<file path="src/rtl/seven_segment_scanner_pkg.sv">
// ---------------------------------------------------------------------------
// seven_segment_scanner_pkg
//   Constants shared by the multiplexed display blocks.
//   - scan_state_e : slot phase (BLANK = anti-ghost gap, SHOW = digit driven)
//   - BCD_MAX      : largest legal BCD code
//   - is_bad_code  : true for codes the decoder cannot render (10..15)
// ---------------------------------------------------------------------------
package seven_segment_scanner_pkg;

  typedef enum logic {
    BLANK = 1'b0,
    SHOW  = 1'b1
  } scan_state_e;

  localparam logic [3:0] BCD_MAX = 4'd9;

  function automatic logic is_bad_code(input logic [3:0] code);
    return code > BCD_MAX;
  endfunction

endpackage

</file>
<file path="src/rtl/seven_segment_scanner_if.sv">
// ---------------------------------------------------------------------------
// seven_segment_scanner_if
//   Data/strobe inputs and display-drive outputs of the scanner.
//   data_in     : DIGITS packed BCD nibbles, digit 0 in [3:0]
//   load        : capture strobe for data_in
//   lzb         : leading-zero blanking enable
//   bcd         : code to the shared BCD-to-7-segment decoder
//   n_enable    : active-low decoder enable
//   n_digit     : active-low digit-common select (one low or all high)
//   frame_start : one-cycle pulse at the start of digit 0's slot
//   bcd_err     : digit being shown holds a code > 9
//   master = producer of data / consumer of drive, slave = scanner.
// ---------------------------------------------------------------------------
interface seven_segment_scanner_if #(
  parameter int DIGITS = 4
);

  logic [4*DIGITS-1:0] data_in;
  logic                load;
  logic                lzb;
  logic [3:0]          bcd;
  logic                n_enable;
  logic [DIGITS-1:0]   n_digit;
  logic                frame_start;
  logic                bcd_err;

  modport master (
    output data_in, load, lzb,
    input  bcd, n_enable, n_digit, frame_start, bcd_err
  );

  modport slave (
    input  data_in, load, lzb,
    output bcd, n_enable, n_digit, frame_start, bcd_err
  );

endinterface

</file>
<file path="src/rtl/seven_segment_scanner_scan_counter.sv">
// ---------------------------------------------------------------------------
// scan_counter
//   Slot and digit-index counter for the display multiplexer.
//   clk, n_reset : clock, synchronous active-low reset
//   idx          : digit currently owning the slot, 0..DIGITS-1
//   slot_cnt     : cycle within the slot, 0..SLOT_CYCLES-1
//   slot_last    : last cycle of the slot (idx advances after it)
//   frame_bound  : first cycle of a frame (idx = 0, slot_cnt = 0)
// ---------------------------------------------------------------------------
module scan_counter #(
  parameter  int DIGITS      = 4,
  parameter  int SLOT_CYCLES = 1000,
  localparam int IDX_W       = $clog2(DIGITS),
  localparam int CNT_W       = $clog2(SLOT_CYCLES)
) (
  input  logic             clk,
  input  logic             n_reset,
  output logic [IDX_W-1:0] idx,
  output logic [CNT_W-1:0] slot_cnt,
  output logic             slot_last,
  output logic             frame_bound
);

  assign slot_last   = (slot_cnt == CNT_W'(SLOT_CYCLES - 1));
  assign frame_bound = (idx == '0) && (slot_cnt == '0);

  always_ff @(posedge clk) begin
    if (!n_reset) begin
      idx      <= '0;
      slot_cnt <= '0;
    end else if (slot_last) begin
      slot_cnt <= '0;
      idx      <= (idx == IDX_W'(DIGITS - 1)) ? '0 : idx + IDX_W'(1);
    end else begin
      slot_cnt <= slot_cnt + CNT_W'(1);
    end
  end

endmodule

</file>
<file path="src/rtl/seven_segment_scanner.sv">
// ---------------------------------------------------------------------------
// seven_segment_scanner
//   Time-shares one external BCD-to-7-segment decoder across DIGITS digits.
//   Each digit owns a slot of SLOT_CYCLES cycles; the first BLANK_CYCLES of
//   every slot drive nothing so the previous digit's segments can decay
//   before the next common is selected (anti-ghosting).
//   Ports:
//     clk     : clock, rising edge
//     n_reset : synchronous active-low reset
//     bus     : data_in/load/lzb in, bcd/n_enable/n_digit/frame_start/bcd_err
//               out (see seven_segment_scanner_if)
//   New data is staged in a pending register and only moved into the shown
//   register at a frame boundary, so a frame never mixes old and new digits.
//   All outputs are registered: they show the previous cycle's state/idx.
// ---------------------------------------------------------------------------
module seven_segment_scanner
  import seven_segment_scanner_pkg::*;
#(
  parameter int DIGITS       = 4,
  parameter int SLOT_CYCLES  = 1000,
  parameter int BLANK_CYCLES = 2
) (
  input  logic                     clk,
  input  logic                     n_reset,
  seven_segment_scanner_if.slave   bus
);

  localparam int IDX_W = $clog2(DIGITS);
  localparam int CNT_W = $clog2(SLOT_CYCLES);

  // -------------------------------------------------------------------------
  // slot / digit sequencing
  // -------------------------------------------------------------------------
  logic [IDX_W-1:0] idx;
  logic [CNT_W-1:0] slot_cnt;
  logic             slot_last;
  logic             frame_bound;

  scan_counter #(
    .DIGITS      (DIGITS),
    .SLOT_CYCLES (SLOT_CYCLES)
  ) u_scan (
    .clk         (clk),
    .n_reset     (n_reset),
    .idx         (idx),
    .slot_cnt    (slot_cnt),
    .slot_last   (slot_last),
    .frame_bound (frame_bound)
  );

  // -------------------------------------------------------------------------
  // data staging
  // -------------------------------------------------------------------------
  logic [DIGITS-1:0][3:0] display_q;
  logic [DIGITS-1:0][3:0] pending_q;
  logic                   pending_valid_q;

  always_ff @(posedge clk) begin
    if (!n_reset) begin
      display_q       <= '0;
      pending_q       <= '0;
      pending_valid_q <= 1'b0;
    end else if (frame_bound) begin
      // The boundary cycle is always blank, so swapping here is invisible.
      // A coincident load wins over anything still pending.
      if (bus.load)             display_q <= bus.data_in;
      else if (pending_valid_q) display_q <= pending_q;
      pending_valid_q <= 1'b0;
    end else if (bus.load) begin
      pending_q       <= bus.data_in;
      pending_valid_q <= 1'b1;
    end
  end

  // upper_zero[k]: digit k and every more-significant digit are zero
  logic [DIGITS-1:0] upper_zero;
  logic              zero_acc;

  always_comb begin
    upper_zero = '0;
    zero_acc   = 1'b1;
    for (int k = DIGITS - 1; k >= 0; k--) begin
      zero_acc      = zero_acc && (display_q[k] == 4'd0);
      upper_zero[k] = zero_acc;
    end
  end

  // -------------------------------------------------------------------------
  // FSM: BLANK for the first BLANK_CYCLES of a slot, SHOW for the rest.
  // state_q tracks the current slot_cnt, so next state follows the next count.
  // -------------------------------------------------------------------------
  scan_state_e state_q, state_d;

  always_ff @(posedge clk) begin
    if (!n_reset) state_q <= BLANK;
    else          state_q <= state_d;
  end

  logic [3:0]        cur_code;
  logic [3:0]        bcd_d;
  logic              n_enable_d;
  logic [DIGITS-1:0] n_digit_d;
  logic              bcd_err_d;

  assign cur_code = display_q[idx];

  always_comb begin
    state_d    = state_q;
    bcd_d      = bus.bcd;          // bcd holds through blank
    n_enable_d = 1'b1;
    n_digit_d  = '1;
    bcd_err_d  = 1'b0;

    if (slot_last)                              state_d = BLANK;
    else if (int'(slot_cnt) + 1 < BLANK_CYCLES) state_d = BLANK;
    else                                        state_d = SHOW;

    if (state_q == SHOW) begin
      bcd_d      = cur_code;
      n_digit_d  = ~(DIGITS'(1) << idx);
      bcd_err_d  = is_bad_code(cur_code);
      // Digit 0 is exempt from leading-zero blanking so "0" still shows.
      n_enable_d = bcd_err_d || (bus.lzb && (idx != '0) && upper_zero[idx]);
    end
  end

  // -------------------------------------------------------------------------
  // output registers
  // -------------------------------------------------------------------------
  always_ff @(posedge clk) begin
    if (!n_reset) begin
      bus.bcd         <= 4'd0;
      bus.n_enable    <= 1'b1;
      bus.n_digit     <= '1;
      bus.frame_start <= 1'b0;
      bus.bcd_err     <= 1'b0;
    end else begin
      bus.bcd         <= bcd_d;
      bus.n_enable    <= n_enable_d;
      bus.n_digit     <= n_digit_d;
      bus.frame_start <= frame_bound;
      bus.bcd_err     <= bcd_err_d;
    end
  end

endmodule

</file>
<file path="src/flat_wrapper.sv">
// flat-port wrapper written by rule: the top's interface ports become plain ports
module seven_segment_scanner_flat import seven_segment_scanner_pkg::*;
#(
  parameter int DIGITS       = 4,
  parameter int SLOT_CYCLES  = 1000,
  parameter int BLANK_CYCLES = 2
)
  (clk, n_reset, bus_data_in, bus_load, bus_lzb, bus_bcd, bus_n_enable, bus_n_digit, bus_frame_start, bus_bcd_err);
  seven_segment_scanner_if #(.DIGITS(DIGITS)) bus_i ();
  input  logic clk;
  input  logic n_reset;
  input wire logic [$bits(bus_i.data_in)-1:0] bus_data_in;
  input wire logic [$bits(bus_i.load)-1:0] bus_load;
  input wire logic [$bits(bus_i.lzb)-1:0] bus_lzb;
  output wire logic [$bits(bus_i.bcd)-1:0] bus_bcd;
  output wire logic [$bits(bus_i.n_enable)-1:0] bus_n_enable;
  output wire logic [$bits(bus_i.n_digit)-1:0] bus_n_digit;
  output wire logic [$bits(bus_i.frame_start)-1:0] bus_frame_start;
  output wire logic [$bits(bus_i.bcd_err)-1:0] bus_bcd_err;
  assign bus_i.data_in = bus_data_in;
  assign bus_i.load = bus_load;
  assign bus_i.lzb = bus_lzb;
  assign bus_bcd = bus_i.bcd;
  assign bus_n_enable = bus_i.n_enable;
  assign bus_n_digit = bus_i.n_digit;
  assign bus_frame_start = bus_i.frame_start;
  assign bus_bcd_err = bus_i.bcd_err;
  seven_segment_scanner #(.DIGITS(DIGITS), .SLOT_CYCLES(SLOT_CYCLES), .BLANK_CYCLES(BLANK_CYCLES)) u_core (.clk(clk), .n_reset(n_reset), .bus(bus_i));
endmodule
</file>
<file path="config.mk">
export PLATFORM = ihp-sg13g2
export DESIGN_NAME = seven_segment_scanner_flat
export DESIGN_NICKNAME = d
export VERILOG_FILES = /design/src/rtl/seven_segment_scanner_pkg.sv /design/src/rtl/seven_segment_scanner_if.sv /design/src/rtl/seven_segment_scanner_scan_counter.sv /design/src/rtl/seven_segment_scanner.sv /design/src/flat_wrapper.sv
export SDC_FILE = /design/constraint.sdc
export NUM_CORES = 1
export LEC_CHECK = 0
export ABC_AREA = 1
export ABC_CLOCK_PERIOD_IN_PS = 1200
export BUFFER_PORTS_ARGS = -buffer_cell sg13g2_buf_2
export CORE_MARGIN = 24
export CORE_UTILIZATION = 30
export CTS_CLUSTER_DIAMETER = 200
export CTS_CLUSTER_SIZE = 7
export DETAILED_ROUTE_END_ITERATION = 16
export HOLD_SLACK_MARGIN = 0.08
export SKIP_LAST_GASP = 1
export SYNTH_ARGS = -nofsm -noshare
export SYNTH_HDL_FRONTEND = slang
export SYNTH_SLANG_ARGS = --single-unit
</file>
<file path="constraint.sdc">
create_clock -name clk -period 1.2 [get_ports clk]
set_clock_uncertainty 0.05 [all_clocks]
set_input_delay 0.12 -clock clk [delete_from_list [all_inputs] [get_ports clk]]
set_output_delay 0.12 -clock clk [all_outputs]
set_load 0.02 [all_outputs]
</file>
### Word level (Yosys, flattened, before mapping)

Cells that the tools add are included.
W data, S select, Z words.

* input port bits: 20
* register bits: 57
* output and inout bits: 11
* logic and storage cells: 57

* bitwise gates (word level): 3
* equality and inequality tests: 2
* shift operators: 1
* order comparisons: 3
* $add $sub $neg: 3
* multiplexer cells: 8
* reductions and logical operators: 20

Operators with widths (count)
* $lt A32 B3 Y1 const B: 1
* $mux W16: 2
* $logic_not A4 Y1: 4
* $add A10 B1 Y11 const B: 1
* $add A10 B1 Y10 const B: 1
* $eq A10 B10 Y1 const B: 1
* $logic_not A10 Y1: 1
* $bmux W4 S2: 1
* $logic_and A1 B1 Y1: 6
* $reduce_and A2 Y1: 3
* $gt A4 B4 Y1 const B: 1
* $mux W4: 1
* $not A4 Y4: 1
* $reduce_bool A2 Y1: 2
* $reduce_or A2 Y1: 2
* $shl A1 B2 Y4 const A: 1
* $lt A2 B3 Y1 const B: 1
* $add A2 B1 Y2 const B: 1
* $bmux W1 S2: 1
* $eq A2 B2 Y1 const B: 1
* $logic_not A2 Y1: 1
* $mux W1: 2
* $mux W2: 1
* $not A1 Y1: 2
* $logic_or A1 B1 Y1: 1

### Longest topological paths before layout

* word-level depth: 8
* depth in mapped cells: 9
* gate-level depth less buffers: 8

### By module

Synthesis repeated with hierarchy kept, for this count alone.

* cells, all modules: 343
* area, all modules: 5183.7 µm²

By module, submodules not included
* seven_segment_scanner: times used 1, cells each 274, area each 4102.4 µm², sequential area each 2204.5 µm²
* scan_counter: times used 1, cells each 69, area each 1081.4 µm², sequential area each 587.9 µm²

### Worst setup path after synthesis

No wires, ideal clock.

* path type: flip-flop to flip-flop
* start: register u_core.u_scan.idx[0]
* end: register u_core.display_q[0] in the netlist's numbering
* path buffers: 1
* clock period less this slack: 1.067 ns
* path slack: 0.133 ns
* arrival: 0.899 ns
* library setup time: 0.118 ns
* data required time: 1.032 ns
* cell stages (with the launch flop): 10
* path through: dfrbpq_1 nor2_2 inv_1 nor3_2 inv_2 nor2_2 buf_8 nand2_2 nand2_1 nor2_1

* longest elaborated chain between the ends: 3

Ends and longest elaborated chain
* start, declared: RTL line seven_segment_scanner_scan_counter.sv:18 `output logic [IDX_W-1:0] idx,`
* start signal, assigned: RTL line seven_segment_scanner_scan_counter.sv:33 `idx <= (idx == IDX_W'(DIGITS - 1)) ? '0 : idx + IDX_W'(1);`
* $logic_not A2 Y1: RTL line seven_segment_scanner_scan_counter.sv:25 `assign frame_bound = (idx == '0) && (slot_cnt == '0);`
* $logic_and A1 B1 Y1: RTL line seven_segment_scanner_scan_counter.sv:25
* $reduce_and A2 Y1 (no source line)
* end signal, assigned: RTL line seven_segment_scanner.sv:66 `if (bus.load) display_q <= bus.data_in;`
* end signal, assigned: RTL line seven_segment_scanner.sv:67 `else if (pending_valid_q) display_q <= pending_q;`
* end, declared: RTL line seven_segment_scanner.sv:54 `logic [DIGITS-1:0][3:0] display_q;`

No other way between the ends.
A chain may end at the register's enable or synchronous reset.

### Final worst setup path

* start: register u_core.u_scan.slot_cnt[4]
* end: register u_core.display_q[15] in the netlist's numbering

* longest elaborated chain between the ends: 3

Ends and longest elaborated chain
* start, declared: RTL line seven_segment_scanner_scan_counter.sv:19 `output logic [CNT_W-1:0] slot_cnt,`
* start signal, assigned: RTL line seven_segment_scanner_scan_counter.sv:35 `slot_cnt <= slot_cnt + CNT_W'(1);`
* $logic_not A10 Y1: RTL line seven_segment_scanner_scan_counter.sv:25
* $logic_and A1 B1 Y1: RTL line seven_segment_scanner_scan_counter.sv:25
* $reduce_and A2 Y1 (no source line)

No other way between the ends.

==> flow_metrics.tcl <==
set metrics [dict create \
    synth_largest_area_cell "sg13g2_dfrbpq_1" \
    synth.cell_area_mm2 0.005200 \
    yosysWarningCount 1 \
    arrival_ns 1.35 \
    yosys_register_bits 57 \
    std_cell_rows 34 \
    setup_violators_final 0 \
    setup.reg_to_reg.worst_slack_ns 0.01 \
    synth.area.mux_share_pct 0 \
    cts.root.buffer_cell "sg13g2_buf_4" \
    leakagePower_nw 661.3 \
    design.final.nets 512 \
    timing.critical_path.fanout_max 8 \
    clk_network_pwr_share_pct 33.0 \
    drt-total-wl_mm 8.907 \
    power.combinational.fraction_pct 9.9 \
    die_footprint_mm2 0.03228 \
    sequential_cell_area_mm2 0.002794 \
    maxCapViolCount 0 \
    synth-simple-area-share_pct 34.54 \
    number_of_max_fanout_violations_in_the_final_report 1 \
    hold_viol 0 \
    post_synth_inst_count 343 \
    clock_sinks 57 \
    cts.htree.levels 4 \
    postPlaceCellArea_mm2 0.006006 \
    fill_cells 1063 \
    finalCritPeriodShare_pct 98.95 \
    rr_worst_depth 9 \
    ctsLongestPathBuffers 2 \
    power.density_mw_per_mm2 702.9 \
    violations "max-fanout violations" \
    final.min_clock_period_ns 1.187 \
    cts_buffers 17 \
    ys_seq_area_share_pct 53.70 \
    worst_hold_depth 1 \
    synth_xor_area_share_pct 0 \
    hp-class "reg2reg" \
    power.switching_fraction_pct 17.80 \
    vdd_ir_drop_max_mv 9.640 \
    synthDominantCellAreaShare_pct 53.70 \
    io_pins 31 \
    worst-endpoint-required_ns 1.36 \
    setup_repair_after_global_routing_missed_its_margin "yes" \
    average_routed_wire_per_standard_cell_um 17.92 \
    post-dp-hpwl_mm 6.765 \
    grt_first_pass_wirelength_mm 14.44 \
    worstSetupPathType "reg2reg" \
    yosys_most_used_dff "sg13g2_dfrbpq_1" \
    most_frequently_used_cell_type_in_the_post_synthesis_netlist "sg13g2_nor2_1" \
    timing_max_transition_violations_final 0 \
    post_synthesis_compound_gate_area_fraction_pct 6.731 \
    cell_internal_pwr_mw 3.975 \
    outcome "complete, but fails checks" \
    pwr-share-seq_pct 57.1 \
    timing.critical_path.to_type "register" \
    timing.critical_path.from_type "register" \
    die_w_um 179.7 \
    largest_cells_by_area_after_synthesis "sg13g2_dfrbpq_1 (54%), sg13g2_nor2_1 (12%), sg13g2_nand2_1 (6.7%), sg13g2_a21oi_1 (4.2%), sg13g2_nand2_2 (3.3%)" \
    place.port_buffers 30 \
    grt_start_max_net_pins 17 \
    max-slew-margin-rel_pct 90.99 \
    grt_pass1_vias 2506 \
    grt_util_all_layers_pct 4.036 \
    postRouteAntennaNets 0 \
    fp.dieH_um 179.7 \
    design.core.area_mm2 0.01690 \
    clkSlewWorstSetupHoldPaths_ns 0.03 \
    achievable-frequency_mhz 842.2 \
    synth_to_final_area_change_pct 32.31 \
    insertion_delay_ns 0.33 \
    clock_tree_from_tritoncts "done" \
    share_of_cells_above_drive_strength_1_pct 18.51 \
    multiInputGateArea_mm2 0.002168 \
    yosysUniqueCellTypes 25 \
    taps 0 \
    grt_antenna_before_repair 0 \
    sum_of_overflow_across_all_layers_after_global_routing 0 \
    synthTopCellsByCount "sg13g2_nor2_1 (86), sg13g2_dfrbpq_1 (57), sg13g2_nand2_1 (48), sg13g2_a21oi_1 (24), sg13g2_nor2b_1 (19)" \
    report.power.total_mw 4.836 \
    timing_worst_slew_pin_value_ns 0.2258 \
    net-switching-power_uw 861.0 \
    viasPerCell 4.982 \
    n_antenna_cell 0 \
    layout.cell_area.non_filler_mm2 0.006880 \
    synth_comb_area_leader "simple AND/OR/NAND/NOR gates" \
    floorplan.initialDensity_pct 30.76 \
    syn_area_per_cell_um2 15.16 \
    drt_iter0_drc 91 \
    remaining_design_rule_violation_count 0 \
    dr_total_vias 2476 \
    place.gp.congestion 0.4683 \
    detailedRoute.firstPassIterationCount 4 \
]
-- critical path, cell delays in order, from the launching register on --
cell and delay, ns:
sg13g2_dfrbpq_1 0.20, sg13g2_nor2_2 0.08, sg13g2_nand3_1 0.13, sg13g2_nor3_2 0.16
sg13g2_inv_2 0.06, sg13g2_nor2_2 0.12, sg13g2_buf_4 0.16, sg13g2_nand2_2 0.05
sg13g2_nand2_1 0.04, sg13g2_nor2_1 0.03
-- metal layers --
layer / GRT usage, % / part of all wire [%] / vias to the layer above / routed length, µm
Metal4: 0 / 2.4 / 0 / 216
Metal1: - / - / 1379 / -
Metal5: 0 / 0 / - / 0
Metal2: 9.806 / 53 / 1055 / 4708
Metal3: 6.678 / 45 / 42 / 3982
-- metrics by stage --
| step | setup slack (ns) | std cells | util, % | setup TNS [ns] | hold WS [ns] |
|---|---|---|---|---|---|
| floorplan | 0.1329 | 399 | - | 0 | 0.2207 |
| global placement | 0.01807 | 445 | 35.53 | 0 | 0.2323 |
| detailed placement | -0.01518 | 445 | 35.53 | -0.07926 | 0.2407 |
| CTS | 0.01334 | 488 | 39.95 | 0 | 0.2506 |
| global route | -0.08198 | 497 | 40.70 | -1.566 | 0.2604 |
| finish | 0.01258 | 497 | 40.70 | 0 | 0.2458 |
-- power groups by stage --
stage	Combinational, mW	Sequential [mW]	Clock, mW
2_1_floorplan	0.297	2.78	0
5_1_grt	0.537	2.77	1.74
4_1_cts	0.457	2.77	1.64
6_report	0.478	2.76	1.59
3_5_place_dp	0.414	2.79	0
3_3_place_gp	0.411	2.79	0
-- kinds of logic (layout without fill, tap and decap cells) --
kind of cell | count (synthesis) | in the layout
AND/OR/NAND/NOR | 218 | 218
buffers and inverters | 30 | 128
AO/OA/AOI/OAI | 37 | 37
other | 1 | 57
flip-flops | 57 | 57
-- state kept, by name (all words and copies together) (netlist names) --
name / flops
u_core.bus.n_digit: 4
u_core.pending_q: 16
u_core.bus.bcd: 4
u_core.u_scan.idx: 2
u_core.pending_valid_q: 1
u_core.bus.n_enable: 1
u_core.display_q: 16
u_core.bus.bcd_err: 1
u_core.state_q: 1
u_core.u_scan.slot_cnt: 10
u_core.bus.frame_start: 1
-- what timing repair did --
item | 4_1_cts | 5_1_grt
setup endpoints to repair | 10 | 35
resized for setup | 2 | 11
setup buffers | 0 | 9
hold buffers | 19 | 0
pin swaps | 1 | 7
cloned | 0 | 0
endpoints found under the hold margin | 45 | 0
-- area by class of cell --
| class | instances | share of cell area (%) |
|---|---|---|
| Clock buffer | 17 | 5.696 |
| Multi-Input combinational cell | 255 | 31.51 |
| Inverter | 14 | 1.160 |
| Tie cell | 57 | 6.013 |
| Clock inverter | 7 | 0.5538 |
| Sequential cell | 57 | 40.61 |
| Timing Repair Buffer | 90 | 14.45 |
-- worst paths after layout --
| kind | start | end |
|---|---|---|
| worst max-delay path | u_core.u_scan.slot_cnt[4]$_SDFF_PP0_ | u_core.display_q[15]$_SDFFE_PN0P_ |
| worst min-delay path | u_core.u_scan.slot_cnt[0]$_SDFF_PP0_ | u_core.u_scan.slot_cnt[0]$_SDFF_PP0_ |
| worst max register to register | u_core.u_scan.slot_cnt[4]$_SDFF_PP0_ | u_core.display_q[15]$_SDFFE_PN0P_ |
| worst min register to register | u_core.u_scan.slot_cnt[0]$_SDFF_PP0_ | u_core.u_scan.slot_cnt[0]$_SDFF_PP0_ |
-- placed cells by master, fill, tap and decap left out, drive strengths merged --
cell type | netlist | routed
nor2 | 90 | 90
buf | 16 | 88
nand2 | 64 | 64
tiehi | 1 | 57
dfrbpq | 57 | 57
a21oi | 24 | 24
inv | 14 | 21
nor2b | 20 | 20
dlygate4sd3 | 0 | 19
nand2b | 18 | 18
nor3 | 14 | 14
o21ai | 7 | 7
nand3 | 5 | 5
a22oi | 5 | 5
and2 | 4 | 4
nand4 | 1 | 1
a221oi | 1 | 1
nand3b | 1 | 1
nor4 | 1 | 1
No activity file was read; power rests on OpenSTA's default activity.
